### src/rtl/sumador_pipe.sv
// Carry-pipelined two-operand adder: WIDTH/CHUNK registered carry stages, valid/ready on
// both sides, and an optional per-transaction gate that forces a qualified zero result.
module sumador_pipe #(
  parameter int              WIDTH  = 8,
  parameter int              CHUNK  = 4,
  parameter logic [WIDTH-1:0] THRESH = 2
) (
  input  logic             clk,
  input  logic             rst_n,
  input  logic             in_valid,
  output logic             in_ready,
  input  logic [WIDTH-1:0] i1,
  input  logic [WIDTH-1:0] i2,
  input  logic             mode,
  output logic             out_valid,
  input  logic             out_ready,
  output logic [WIDTH:0]   o1,
  output logic             o1_en
);

  localparam int STAGES = WIDTH / CHUNK;
  localparam int LAST   = STAGES - 1;

  // Handshake: a transfer happens on a rising edge where valid && ready. The whole pipe
  // moves as one (advance) whenever the output slot is empty or being taken this cycle.
  logic advance;

  // Stage registers: stage k holds the sum of chunks 0..k, the carry out of chunk k,
  // and the untouched operands for the chunks still to come.
  logic             v_q [STAGES];
  logic             g_q [STAGES];
  logic             c_q [STAGES];
  logic [WIDTH-1:0] a_q [STAGES];
  logic [WIDTH-1:0] b_q [STAGES];
  logic [WIDTH-1:0] s_q [STAGES];

  logic             v_s [STAGES];
  logic             g_s [STAGES];
  logic             c_s [STAGES];
  logic [WIDTH-1:0] a_s [STAGES];
  logic [WIDTH-1:0] b_s [STAGES];
  logic [WIDTH-1:0] s_s [STAGES];

  logic             v_d [STAGES];
  logic             g_d [STAGES];
  logic             c_d [STAGES];
  logic [WIDTH-1:0] a_d [STAGES];
  logic [WIDTH-1:0] b_d [STAGES];
  logic [WIDTH-1:0] s_d [STAGES];

  logic [CHUNK:0]   part;

  always_comb begin
    part   = '0;
    v_s[0] = in_valid;
    g_s[0] = mode && (i1 <= THRESH);
    c_s[0] = 1'b0;
    a_s[0] = i1;
    b_s[0] = i2;
    s_s[0] = '0;
    for (int k = 1; k < STAGES; k++) begin
      v_s[k] = v_q[k-1];
      g_s[k] = g_q[k-1];
      c_s[k] = c_q[k-1];
      a_s[k] = a_q[k-1];
      b_s[k] = b_q[k-1];
      s_s[k] = s_q[k-1];
    end
    for (int k = 0; k < STAGES; k++) begin
      part   = {1'b0, a_s[k][k*CHUNK +: CHUNK]}
             + {1'b0, b_s[k][k*CHUNK +: CHUNK]}
             + {{CHUNK{1'b0}}, c_s[k]};
      v_d[k] = v_s[k];
      g_d[k] = g_s[k];
      a_d[k] = a_s[k];
      b_d[k] = b_s[k];
      s_d[k] = s_s[k];
      s_d[k][k*CHUNK +: CHUNK] = part[CHUNK-1:0];
      c_d[k] = part[CHUNK];
    end
  end

  always_ff @(posedge clk or negedge rst_n) begin
    if (!rst_n) begin
      for (int k = 0; k < STAGES; k++) begin
        v_q[k] <= 1'b0;
        g_q[k] <= 1'b0;
        c_q[k] <= 1'b0;
        a_q[k] <= '0;
        b_q[k] <= '0;
        s_q[k] <= '0;
      end
    end else if (advance) begin
      for (int k = 0; k < STAGES; k++) begin
        v_q[k] <= v_d[k];
        g_q[k] <= g_d[k];
        c_q[k] <= c_d[k];
        a_q[k] <= a_d[k];
        b_q[k] <= b_d[k];
        s_q[k] <= s_d[k];
      end
    end
  end

  // Every operand chunk has been consumed by the time it reaches the last stage.
  logic unused_last_ops;
  assign unused_last_ops = ^{a_q[LAST], b_q[LAST]};

  assign out_valid = v_q[LAST];
  assign o1_en     = v_q[LAST] && !g_q[LAST];
  assign o1        = o1_en ? {c_q[LAST], s_q[LAST]} : '0;
  assign advance   = !out_valid || out_ready;
  assign in_ready  = advance && rst_n;

endmodule
### config.mk
export PLATFORM = ihp-sg13g2
export DESIGN_NAME = sumador_pipe
export DESIGN_NICKNAME = d
export VERILOG_FILES = /design/src/rtl/sumador_pipe.sv
export SDC_FILE = /design/constraint.sdc
export NUM_CORES = 1
export LEC_CHECK = 0
export BUFFER_PORTS_ARGS = -buffer_cell sg13g2_buf_4
export CAP_MARGIN = 20
export CORE_MARGIN = 22
export CORE_UTILIZATION = 35
export CTS_CLUSTER_DIAMETER = 100
export DETAILED_ROUTE_END_ITERATION = 12
export PLACE_DENSITY = 0.55
export REMOVE_ABC_BUFFERS = 1
export SLEW_MARGIN = 20
export SYNTH_ARGS = -nofsm -noshare
export SYNTH_HDL_FRONTEND = slang
export SYNTH_SLANG_ARGS = --single-unit
### constraint.sdc
create_clock -name clk -period 1.26 [get_ports clk]
set_clock_uncertainty 0.2 [all_clocks]
set_input_delay 0 -clock clk [delete_from_list [all_inputs] [get_ports clk]]
set_output_delay 0 -clock clk [all_outputs]
set_load 0.02 [all_outputs]
# ---- After elaboration in Yosys (flattened, before gate mapping)
# Index checks and enable logic that the tools add are counted.
dict set report totals {
  register_bits 34
  output_inout_bits 12
  elab_cells 21
}
dict set report op_classes {
  n_addsub 3
  order_cmp 1
  n_mux 1
  n_reduce_logical 6
}
# op count
set op_table {}
lappend op_table {{4-bit by 4-bit adder with 5-bit output} 2}
lappend op_table {{9-bit two-way mux} 1}
lappend op_table {{8-bit by 2-bit less-or-equal comparator with 1-bit output, second input constant} 1}
lappend op_table {{5-bit by 1-bit adder with 5-bit output} 1}
lappend op_table {{1-bit logical AND} 3}
lappend op_table {{1-bit logical NOT} 2}
lappend op_table {{1-bit logical OR} 1}

# ---- Longest topological paths before layout
# Gate-level depths: netlist of the first run.
dict set report logic_depth {
  ltp_word 3
  depth_mapped 6
}

# ---- Worst setup path after synthesis of the first run
# OpenSTA, ideal clock, no wires.
dict set report synth_path {
  kind {register to register}
  start {reg b_q (netlist bit b_d[4])}
  end {reg s_q[7] (netlist name)}
  setup_time_ns 0.119
  arrival_time_ns 0.719
  path_slack_ns 0.221
  path_stages_with_launch 6
  path_cell_list {dfrbpq_1 > o21ai_1 > a21o_2 > a21oi_2 > or3_1 > nand3_1}
}
dict set report synth_between {
  elab_chain_len 2
}
# element line_no
set synth_lines {}
lappend synth_lines {{start: declaration} 34} ;# logic [WIDTH-1:0] b_q [STAGES];
lappend synth_lines {{start signal: indexed assignment} 99} ;# b_q[k] <= b_d[k];
lappend synth_lines {{4-bit by 4-bit adder with 5-bit output} 71} ;# + {1'b0, b_s[k][k*CHUNK +: CHUNK]}
lappend synth_lines {{5-bit by 1-bit adder with 5-bit output} 72} ;# + {{CHUNK{1'b0}}, c_s[k]};
lappend synth_lines {{end signal: indexed assignment} 100} ;# s_q[k] <= s_d[k];
lappend synth_lines {{end: declaration} 35} ;# logic [WIDTH-1:0] s_q [STAGES];
# Every way passes these cells.
# A chain may end at the register's enable or synchronous reset.

# ---- Worst setup path in the final report of the first run
dict set report layout_path {
  start {in i1[1]}
  end {reg g_q (netlist bit g_d[0])}
}
dict set report layout_between {
  elab_chain_len 2
}
# element line_no
set layout_lines {}
lappend layout_lines {{start: declaration} 12} ;# input logic [WIDTH-1:0] i1,
lappend layout_lines {{8-bit by 2-bit less-or-equal comparator with 1-bit output} 56} ;# g_s[0] = mode && (i1 <= THRESH);
lappend layout_lines {{1-bit logical AND} 56}
lappend layout_lines {{end signal: indexed assignment} 96} ;# g_q[k] <= g_d[k];
lappend layout_lines {{end: declaration} 31} ;# logic g_q [STAGES];
# Every way passes these cells.

==> results of run 1 <==
==> worst max-delay path, delay by kind of cell <==
kind,cells,cell delay (ns)
AND/OR/NAND/NOR,2,0.20
buffers and inverters,4,0.88
AO/OA/AOI/OAI,1,0.08
==> power by group through the flow <==
stage                     clock network (mW)  registers, mW  logic (mW)
after floorplan                            0           1.38       0.315
after global placement                     0           1.40       0.535
after detailed placement                   0           1.40       0.539
after CTS                              0.331           1.39       0.594
after global routing                   0.360           1.40       0.639
final                                  0.321           1.38       0.580
==> state kept, by name (all words and copies together), names as in the netlist <==
| register | count |
|---|---|
| g_d | 1 |
| a_d | 4 |
| s_q | 8 |
| v_d | 1 |
| b_d | 4 |
| s_d | 4 |
| c_q | 2 |
| g_q | 1 |
| out_valid | 1 |
==> cell usage in the layout (no fill, tap or decap), drive strengths merged, types with 3 or more instances in the layout <==
master / n
dlygate4sd3: 22
xor2: 3
nand2b: 3
o21ai: 14
xnor2: 11
and2: 14
a21oi: 3
nand2: 16
inv: 6
a22oi: 3
buf: 52
nand3: 4
dfrbpq: 26
mux2: 14
==> metal layers <==
layer   track usage  vias up  wire (um)
Metal5            0        -          0
Metal3      0.06861        6       1962
Metal1            -      610          -
Metal2       0.1093      448       2647
Metal4            0        0         13
==> timing repair <==
item	CTS	global route
endpoints found under the setup margin	2	2
hold endpoints to repair	29	0
hold buffers	23	0
resized for setup	1	1
pin swaps	0	1
setup buffers	0	3
==> how the worst min path moves through the flow <==
stage                                  start                  to  slack (ns)  cells past startpoint
after detailed placement               i2[5]  b_d[5]$_DFFE_PN0P_       -0.03                      3
after floorplan                        rst_n  a_d[4]$_DFFE_PN0P_       -0.10                      0
final                     s_q[6]$_DFFE_PN0P_  s_q[6]$_DFFE_PN0P_        0.09                      2
after global routing      s_q[4]$_DFFE_PN0P_  s_q[4]$_DFFE_PN0P_        0.11                      2
after CTS                 s_q[6]$_DFFE_PN0P_  s_q[6]$_DFFE_PN0P_        0.09                      2
after global placement                 i2[5]  b_d[5]$_DFFE_PN0P_       -0.03                      3
==> final cells by class <==
cell class,count,area share
sequential,26,0.3699
timing repair buffer,69,0.2792
clock inverter,2,0.003161
inverter,4,0.006322
multi-input combinational,97,0.3203
clock buffer,5,0.02107
==> logic make-up after synthesis <==
kind of cell,Yosys count
multiplexers,14
XOR/XNOR,14
buffers and inverters,9
AO/OA/AOI/OAI,22
flip-flops,26
AND/OR/NAND/NOR,47
==> per-stage QoR <==
| stage | util | worst slack [ns] | instance area, um^2 | total power [mW] |
|---|---|---|---|---|
| after detailed placement | 0.4498 | 0.1644 | 2965 | 1.940 |
| final | 0.5224 | -0.01953 | 3444 | 2.285 |
| after floorplan | - | -0.2145 | 2384 | 1.693 |
| after CTS | 0.5200 | 0.01768 | 3427 | 2.312 |
| after global placement | 0.4498 | 0.1818 | 2965 | 1.931 |
| after global routing | 0.5224 | -0.04606 | 3444 | 2.397 |
==> metrics, run 1 <==
outcome=finished with violations; failing checks=setup timing; Final period util=1.015; final hold violation count=0; Reg2Reg Setup Slack=0.15 ns; GPL Wtd Cong=0.5026; main area contributors after synthesis=dfrbpq_1, mux2_1, xnor2_1; total negative slack=-0.01953 ns; grt total ovfl=0; synth cell count leaders=dfrbpq_1, nand2_1, and2_1, o21ai_1, mux2_1; Setup Crit Path Kind=input pin to register; clock root buffer=buf_4; initial antenna violation count=0; placed insts=171; crit path DAT=1.16 ns; max frequency=0.7815 GHz; clock latency on the worst-skew pair=0.19 ns; Simple-Gate Fraction of Synth Area=0.1683; CP dominant cell by count=dlygate4sd3_1; share of cells above drive strength 1=0.2365; Cells after Synth=132; Max Cap Violations=0; clk sink count=26; drt total wl=4624 um; largest net degree at the start of global routing=9; Logic pwr share=0.254; CP max FO=4; #FFs+latches synth=26; CP startpoint kind=input pin; n_diodes=0; count leader, synth=dfrbpq_1; synthesized area per cell=18.38 um^2; height of the die=127.3 um; Via-to-Cell Ratio=5.241; worst stage delay on the critical path=0.39 ns; Post-DRT Antenna Nets=0; Critical Path End=g_d[0]$_DFFE_PN0P_; Bufs on Longest Clock Path=2; Die Wd=127.3 um; setup ws final=-0.01953 ns; main combinational cell family by area after synthesis=simple AND/OR/NAND/NOR gates; io pins=33; # Taps=0; P per Cell Area=663.7 nW/um^2; Row Count=21; Peak VDD IR=16.21 mV; Final Net Count=224; Synth top area share=0.5251; synthesized cell area=2426 um^2; H-Tree Level Count=2; static leakage=225.4 nW; xor/xnor cell area share of the yosys netlist=0.08377; r2r endpoint=s_q[7]$_DFFE_PN0P_; vias in the first global route=1,173; Yosys cell types=26; Initial Util=0.3680; Hold Path Class=register to register; Final setup violation count=1; Net Sw Frac=0.2088; Placeable Area=6592 um^2; fraction of synthesized area in multiplexers=0.1055; CTS buffer count=5; Least-Margin Pin Slew=0.2238 ns; area of the multi-input gates=1103 um^2; CTS tree=done; Critical Path RT=1.15 ns; global-route wire length before repair=7372 um; # fillers=368; compound-gate portion of the synthesized area=0.09121; wire length per cell=22.78 um; Final Hold Slack=0.08570 ns; CP max-delay cell=dlygate4sd3_1; CP cell instances=dlygate4sd3_1 -> buf_4 -> and2_1 -> dlygate4sd3_1 -> nor4_2 -> a22oi_1 -> inv_1; Yosys warning count=1; drt first pass iters=4; power share of the sequential group=0.606; critical path launch point=i1[1]; Seq/Total Area, Yosys=0.5251; area grow syn2layout=41.96%; Period minus WS final=1.280 ns; top_reg_cell synth=dfrbpq_1; Slew Limit Fails=0; Slew HR=0.9108; storage element area=1274 um^2; Post-DP HPWL=3495 um; R2R cell count=5; port bufs=32; R2R Path Start=b_d[4]$_DFFE_PN0P_; vias=1,064; clock power share=0.141; DRC Markers=0; Critical Path Sink Type=register; die area=16,190 um^2; Final Non-Filler Cells=203; Initial DRC Count=34; Tot GR Track Use=0.04320; cell taking the most area after synthesis=dfrbpq_1; max-fanout violation count=0; sw power=477.2 uW; Internal=1.808 mW; Clock Pin Slew Worst Setup and Hold Paths=0.05 ns
No activity file was read; power rests on OpenSTA's default activity.
==> run 2, diff against run 1 <==
ABC_AREA = 1   (was not set)
==> metrics, run 2 <==
crit path DAT=0.96 ns (was 1.16 ns); synthesized cell area=2391 um^2 (was 2426 um^2); CTS tree=done (unchanged); die area=16,040 um^2 (was 16,190 um^2); P per Cell Area=670.8 nW/um^2 (was 663.7 nW/um^2); CP max FO=5 (was 4); initial antenna violation count=0 (unchanged); Initial Util=0.3649 (was 0.3680); Initial DRC Count=31 (was 34); Seq/Total Area, Yosys=0.5326 (was 0.5251); worst stage delay on the critical path=0.19 ns (was 0.39 ns); GPL Wtd Cong=0.4953 (was 0.5026); Hold Path Class=register to register (unchanged); height of the die=126.7 um (was 127.3 um); Clock Pin Slew Worst Setup and Hold Paths=0.04 ns (was 0.05 ns); CTS buffer count=5 (unchanged); wire length per cell=20.67 um (was 22.78 um); Least-Margin Pin Slew=0.2246 ns (was 0.2238 ns); drt first pass iters=3 (was 4); # Taps=0 (unchanged); Post-DRT Antenna Nets=0 (unchanged); max FFs per register=8 (unchanged); count leader, synth=dfrbpq_1 (unchanged); Slew HR=0.9104 (was 0.9108); Via-to-Cell Ratio=4.995 (was 5.241); Row Count=21 (unchanged); Yosys warning count=1 (unchanged); CP cell instances=inv_1 -> nor2_1 -> inv_1 -> buf_1 -> nor2b_1 -> buf_4 (was dlygate4sd3_1 -> buf_4 -> and2_1 -> dlygate4sd3_1 -> nor4_2 -> a22oi_1 -> inv_1); synth cell count leaders=dfrbpq_1, nand2_1, nor2_1, inv_1 (was dfrbpq_1, nand2_1, and2_1, o21ai_1, mux2_1); vias=1,024 (was 1,064); Final setup violation count=0 (was 1); clk sink count=26 (unchanged); Final Net Count=226 (was 224); global-route wire length before repair=6948 um (was 7372 um); cell taking the most area after synthesis=dfrbpq_1 (unchanged); port bufs=32 (unchanged); unrepaired setup endpoints after global routing=no; max-fanout violation count=0 (unchanged); placed insts=177 (was 171); io pins=33 (unchanged); Die Wd=126.7 um (was 127.3 um); Final Hold Slack=0.09427 ns (was 0.08570 ns); commonest non-fill, non-tap cell in the layout=buf_4 (unchanged); DRC Markers=0 (unchanged); CP dominant cell by count=inv_1 (was dlygate4sd3_1); main area contributors after synthesis=dfrbpq_1, nand2_1, mux2_1 (was dfrbpq_1, mux2_1, xnor2_1); top_reg_cell synth=dfrbpq_1 (unchanged); vias in the first global route=1,170 (was 1,173); max frequency=0.8590 GHz (was 0.7815 GHz); commonest non-fill, non-tap cells in the layout=buf_4, dfrbpq_1, dlygate4sd3_1, nand2_1, nor2_1 (was buf_4, dfrbpq_1, dlygate4sd3_1, nand2_1); Setup Crit Path Kind=register to primary output (was input pin to register); n_diodes=0 (unchanged); CP startpoint kind=register (was input pin); Bufs on Longest Clock Path=2 (unchanged); synthesized area per cell=17.33 um^2 (was 18.38 um^2); final hold violation count=0 (unchanged); Setup Buffers After CTS=0 (unchanged); HP Start=s_q[3]$_DFFE_PN0P_ (was s_q[6]$_DFFE_PN0P_); Critical Path Sink Type=primary output (was register); H-Tree Level Count=2 (unchanged); Critical Path RT=1.06 ns (was 1.15 ns); clock latency on the worst-skew pair=0.19 ns (about the same); Period minus WS final=1.164 ns (was 1.280 ns); critical path launch point=out_valid$_DFFE_PN0P_ (was i1[1]); share of cells above drive strength 1=0.2585 (was 0.2365); Post-DP HPWL=3346 um (was 3495 um); static leakage=227.1 nW (was 225.4 nW); Max Cap Violations=0 (unchanged); drt total wl=4238 um (was 4624 um); R2R Path Start=out_valid$_DFFE_PN0P_ (was b_d[4]$_DFFE_PN0P_); Final period util=0.9239 (was 1.015); Cells after Synth=138 (was 132); Final Non-Filler Cells=205 (was 203); worst slack, placed=0.1455 ns (was 0.1644 ns); Peak VDD IR=3.182 mV (was 16.21 mV); Yosys cell types=23 (was 26); Slew Limit Fails=0 (unchanged); grt total ovfl=0 (unchanged); Tot GR Track Use=0.03948 (was 0.04320); setup ws final=0.09588 ns (was -0.01953 ns); Placeable Area=6554 um^2 (was 6592 um^2); Reg with most FFs=s_q (unchanged); area grow syn2layout=37.94% (was 41.96%); CP max-delay cell=dfrbpq_1 (was dlygate4sd3_1); fin util=0.5033 (was 0.5224); #FFs+latches synth=26 (unchanged); outcome=completed (was finished with violations); largest net degree at the start of global routing=9 (unchanged); Synth top area share=0.5326 (was 0.5251); clock root buffer=buf_4 (unchanged)
-- run 2: cells by family (layout without fill, tap and decap cells) --
logic type             count (synthesis)  count (layout)  share of synthesized area
buffers and inverters                 16              83                    0.06146
AO/OA/AOI/OAI                         18              18                    0.07282
XOR/XNOR                              11              11                    0.06677
AND/OR/NAND/NOR                       59              59                     0.2049
flip-flops                            26              26                     0.5326
multiplexers                           8               8                    0.06146
-- run 2: layer usage --
| layer | up-vias | track usage | wire [um] |
|---|---|---|---|
| Metal3 | 4 | 0.06349 | 1867 |
| Metal5 | - | 0 | 0 |
| Metal2 | 425 | 0.09881 | 2348 |
| Metal4 | 0 | 0 | 23 |
| Metal1 | 595 | - | - |
-- run 2: where the power goes --
part	internal (mW)	total, mW	switching, mW
clock	0.151	0.317	0.166
combinational	0.299	0.552	0.253
sequential	1.29	1.34	0.0494
total	1.74	2.21	0.468
-- run 2: critical path: cells and delay by family (launching register included) --
family                 cells  cell delay, ns
and+or+nand+nor            2            0.17
buffers and inverters      4            0.41
DFF                        1            0.19
-- run 2: path summary, 6_finish.rpt --
check | endpoint | slack (ns) | cells after the start
min in group asynchronous | b_d[5]$_DFFE_PN0P_ | 0.21 | 2
min | s_q[3]$_DFFE_PN0P_ | 0.09 | 2
max reg2reg | a_d[7]$_DFFE_PN0P_ | 0.15 | 5
max in group asynchronous | s_q[4]$_DFFE_PN0P_ | 0.36 | 3
min reg2reg | s_q[3]$_DFFE_PN0P_ | 0.09 | 2
max | o1[5] | 0.1 | 6
-- run 2: timing repair --
item,CTS,global route
endpoints found under the hold margin,23,0
setup endpoints to repair,0,3
hold buffers,23,0
gates resized for setup,0,1
-- run 2: area by class of cell --
cell class | instances | area, um^2
timing repair buffer | 64 | 899.9
fill | 386 | 3255
clock buffer | 5 | 72.58
clock inverter | 2 | 10.89
multi-input combinational | 96 | 970.7
inverter | 12 | 70.76
sequential | 26 | 1274
-- run 2: stage by stage --
stage                     cell area (um^2)  setup TNS [ns]  total power [mW]
final                                 3299               0             2.213
after global routing                  3299               0             2.323
after global placement                2870               0             1.871
after detailed placement              2870               0             1.878
after CTS                             3329               0             2.247
after floorplan                       2315          -10.18             1.649
==> run 3, diff against run 2 <==
CTS_BUF_LIST = sg13g2_buf_4 sg13g2_buf_8   (was not set)
REMOVE_ABC_BUFFERS = not set   (was 1)
==> metrics, run 3 (synthesized netlist as in run 2, its figures left out) <==
outcome=completed (unchanged); CP startpoint kind=input pin (was register); P per Cell Area=673.6 nW/um^2 (was 670.8 nW/um^2); unrepaired setup endpoints after global routing=no (unchanged); # Taps=0 (unchanged); placed insts=176 (was 177); port bufs=32 (unchanged); Via-to-Cell Ratio=5.107 (was 4.995); Critical Path Sink Type=register (was primary output); Critical Path RT=1.13 ns (was 1.06 ns); area grow syn2layout=38.92% (was 37.94%); GPL Wtd Cong=0.5252 (was 0.4953); CP max FO=3 (was 5); Die Wd=126.7 um (unchanged); Peak VDD IR=6.125 mV (was 3.182 mV); clk sink count=26 (unchanged); Initial Util=0.3649 (unchanged); height of the die=126.7 um (unchanged); Max Cap Violations=0 (unchanged); CTS buffer count=5 (unchanged); Metal2 WL=2600 um (was 2348 um); drt first pass iters=4 (was 3); clock latency on the worst-skew pair=0.20 ns (was 0.19 ns); Least-Margin Pin Slew=0.2378 ns (was 0.2246 ns); crit path DAT=1.10 ns (was 0.96 ns); total negative slack=0 ns (unchanged); Tot GR Track Use=0.04146 (was 0.03948); placed cell areas=2874 um^2 (was 2870 um^2); area of the multi-input gates=974.3 um^2 (was 970.7 um^2); max-fanout violation count=0 (unchanged); final hold violation count=0 (unchanged); Hold Path Class=register to register (unchanged); grt total ovfl=0 (unchanged); global-route wire length before repair=7236 um (was 6948 um); Reg with most FFs=s_q (unchanged); largest net degree at the start of global routing=9 (unchanged); max FFs per register=8 (unchanged); vias in the first global route=1,163 (was 1,170); Syn Nets=159; io pins=33 (unchanged); Initial DRC Count=66 (was 31); Post-DP HPWL=3576 um (was 3346 um); storage element area=1274 um^2 (unchanged); n_diodes=0 (unchanged); Placeable Area=6554 um^2 (unchanged); vias=1,047 (was 1,024); DRC Markers=0 (unchanged); Slew HR=0.9052 (was 0.9104); Routed Metal4 length=28 um (was 23 um); CTS tree=done (unchanged); Final period util=0.9733 (was 0.9239); setup ws final=0.03362 ns (was 0.09588 ns); Clock Pin Slew Worst Setup and Hold Paths=0.05 ns (was 0.04 ns); max frequency=0.8154 GHz (was 0.8590 GHz); fin util=0.5069 (was 0.5033); Final setup violation count=0 (unchanged); Period minus WS final=1.226 ns (was 1.164 ns); Bufs on Longest Clock Path=2 (unchanged); commonest non-fill, non-tap cell in the layout=buf_4 (unchanged); Row Count=21 (unchanged); initial antenna violation count=0 (unchanged); design area=3322 um^2 (was 3299 um^2); drt total wl=4449 um (was 4238 um); Slew Limit Fails=0 (unchanged); static leakage=225.5 nW (was 227.1 nW); Final Non-Filler Cells=205 (unchanged); share of cells above drive strength 1=0.2683 (was 0.2585); worst slack, placed=0.09863 ns (was 0.1455 ns); Final Net Count=226 (unchanged); Setup Buffers After CTS=0 (unchanged); die area=16,040 um^2 (unchanged); wire length per cell=21.70 um (was 20.67 um); Setup Crit Path Kind=input pin to register (was register to primary output); clock root buffer=buf_4 (unchanged); # fillers=390 (was 386); H-Tree Level Count=2 (unchanged); WL Metal3=1820 um (was 1867 um); Post-DRT Antenna Nets=0 (unchanged); commonest non-fill, non-tap cells in the layout=buf_4, dfrbpq_1, dlygate4sd3_1, nand2_1, nor2_1 (unchanged)
-- run 3: repair_timing --
item,4_1_cts,5_1_grt
gates cloned,0,0
resized for setup,1,1
hold buffers,22,0
setup endpoints to repair,1,5
hold endpoints to repair,27,0
-- run 3: metrics by stage --
stage / hold slack, ns / total power [mW]
after floorplan: -0.1035 / 1.666
after global placement: -0.01946 / 1.878
after detailed placement: -0.01473 / 1.890
after CTS: 0.09826 / 2.259
after global routing: 0.1085 / 2.341
final: 0.09658 / 2.238
-- run 3: critical path, cell delays in order --
cell and delay, ns:
dlygate4sd3_1 0.36, buf_4 0.08, xor2_1 0.10, dlygate4sd3_1 0.40, xnor2_1 0.10, a21oi_1 0.06
-- run 3: path summary, 6_finish.rpt --
path | startpoint | endpoint | slack, ns | depth (start not counted)
setup / recovery | i1[1] | s_d[1]$_DFFE_PN0P_ | 0.03 | 6
hold / removal | v_d[0]$_DFFE_PN0P_ | v_d[0]$_DFFE_PN0P_ | 0.1 | 2
setup reg to reg | a_d[4]$_DFFE_PN0P_ | c_q[0]$_DFFE_PN0P_ | 0.16 | 10
hold reg to reg | v_d[0]$_DFFE_PN0P_ | v_d[0]$_DFFE_PN0P_ | 0.1 | 2
max in group asynchronous | rst_n | s_q[6]$_DFFE_PN0P_ | 0.39 | 3
min in group asynchronous | rst_n | c_q[1]$_DFFE_PN0P_ | 0.17 | 2
-- run 3: power breakdown --
part	switching, mW	internal (mW)
Clock	0.173	0.151
Combinational	0.261	0.305
Sequential	0.0529	1.29
-- run 3: metal layers --
| metal | part of all wire | vias to the layer above | track usage |
|---|---|---|---|
| Metal1 | - | 595 | - |
| Metal2 | 0.58 | 444 | 0.1122 |
| Metal5 | 0 | - | 0 |
| Metal4 | 0.0063 | 0 | 0 |
| Metal3 | 0.41 | 8 | 0.06036 |
-- run 3: layout make-up --
class / count / area share
clock buffers: 5 / 0.02185
inverters: 12 / 0.02185
clock inverters: 2 / 0.003277
repair buffers: 64 / 0.2764
multi-input cells: 96 / 0.2933
flip-flops and latches: 26 / 0.3834
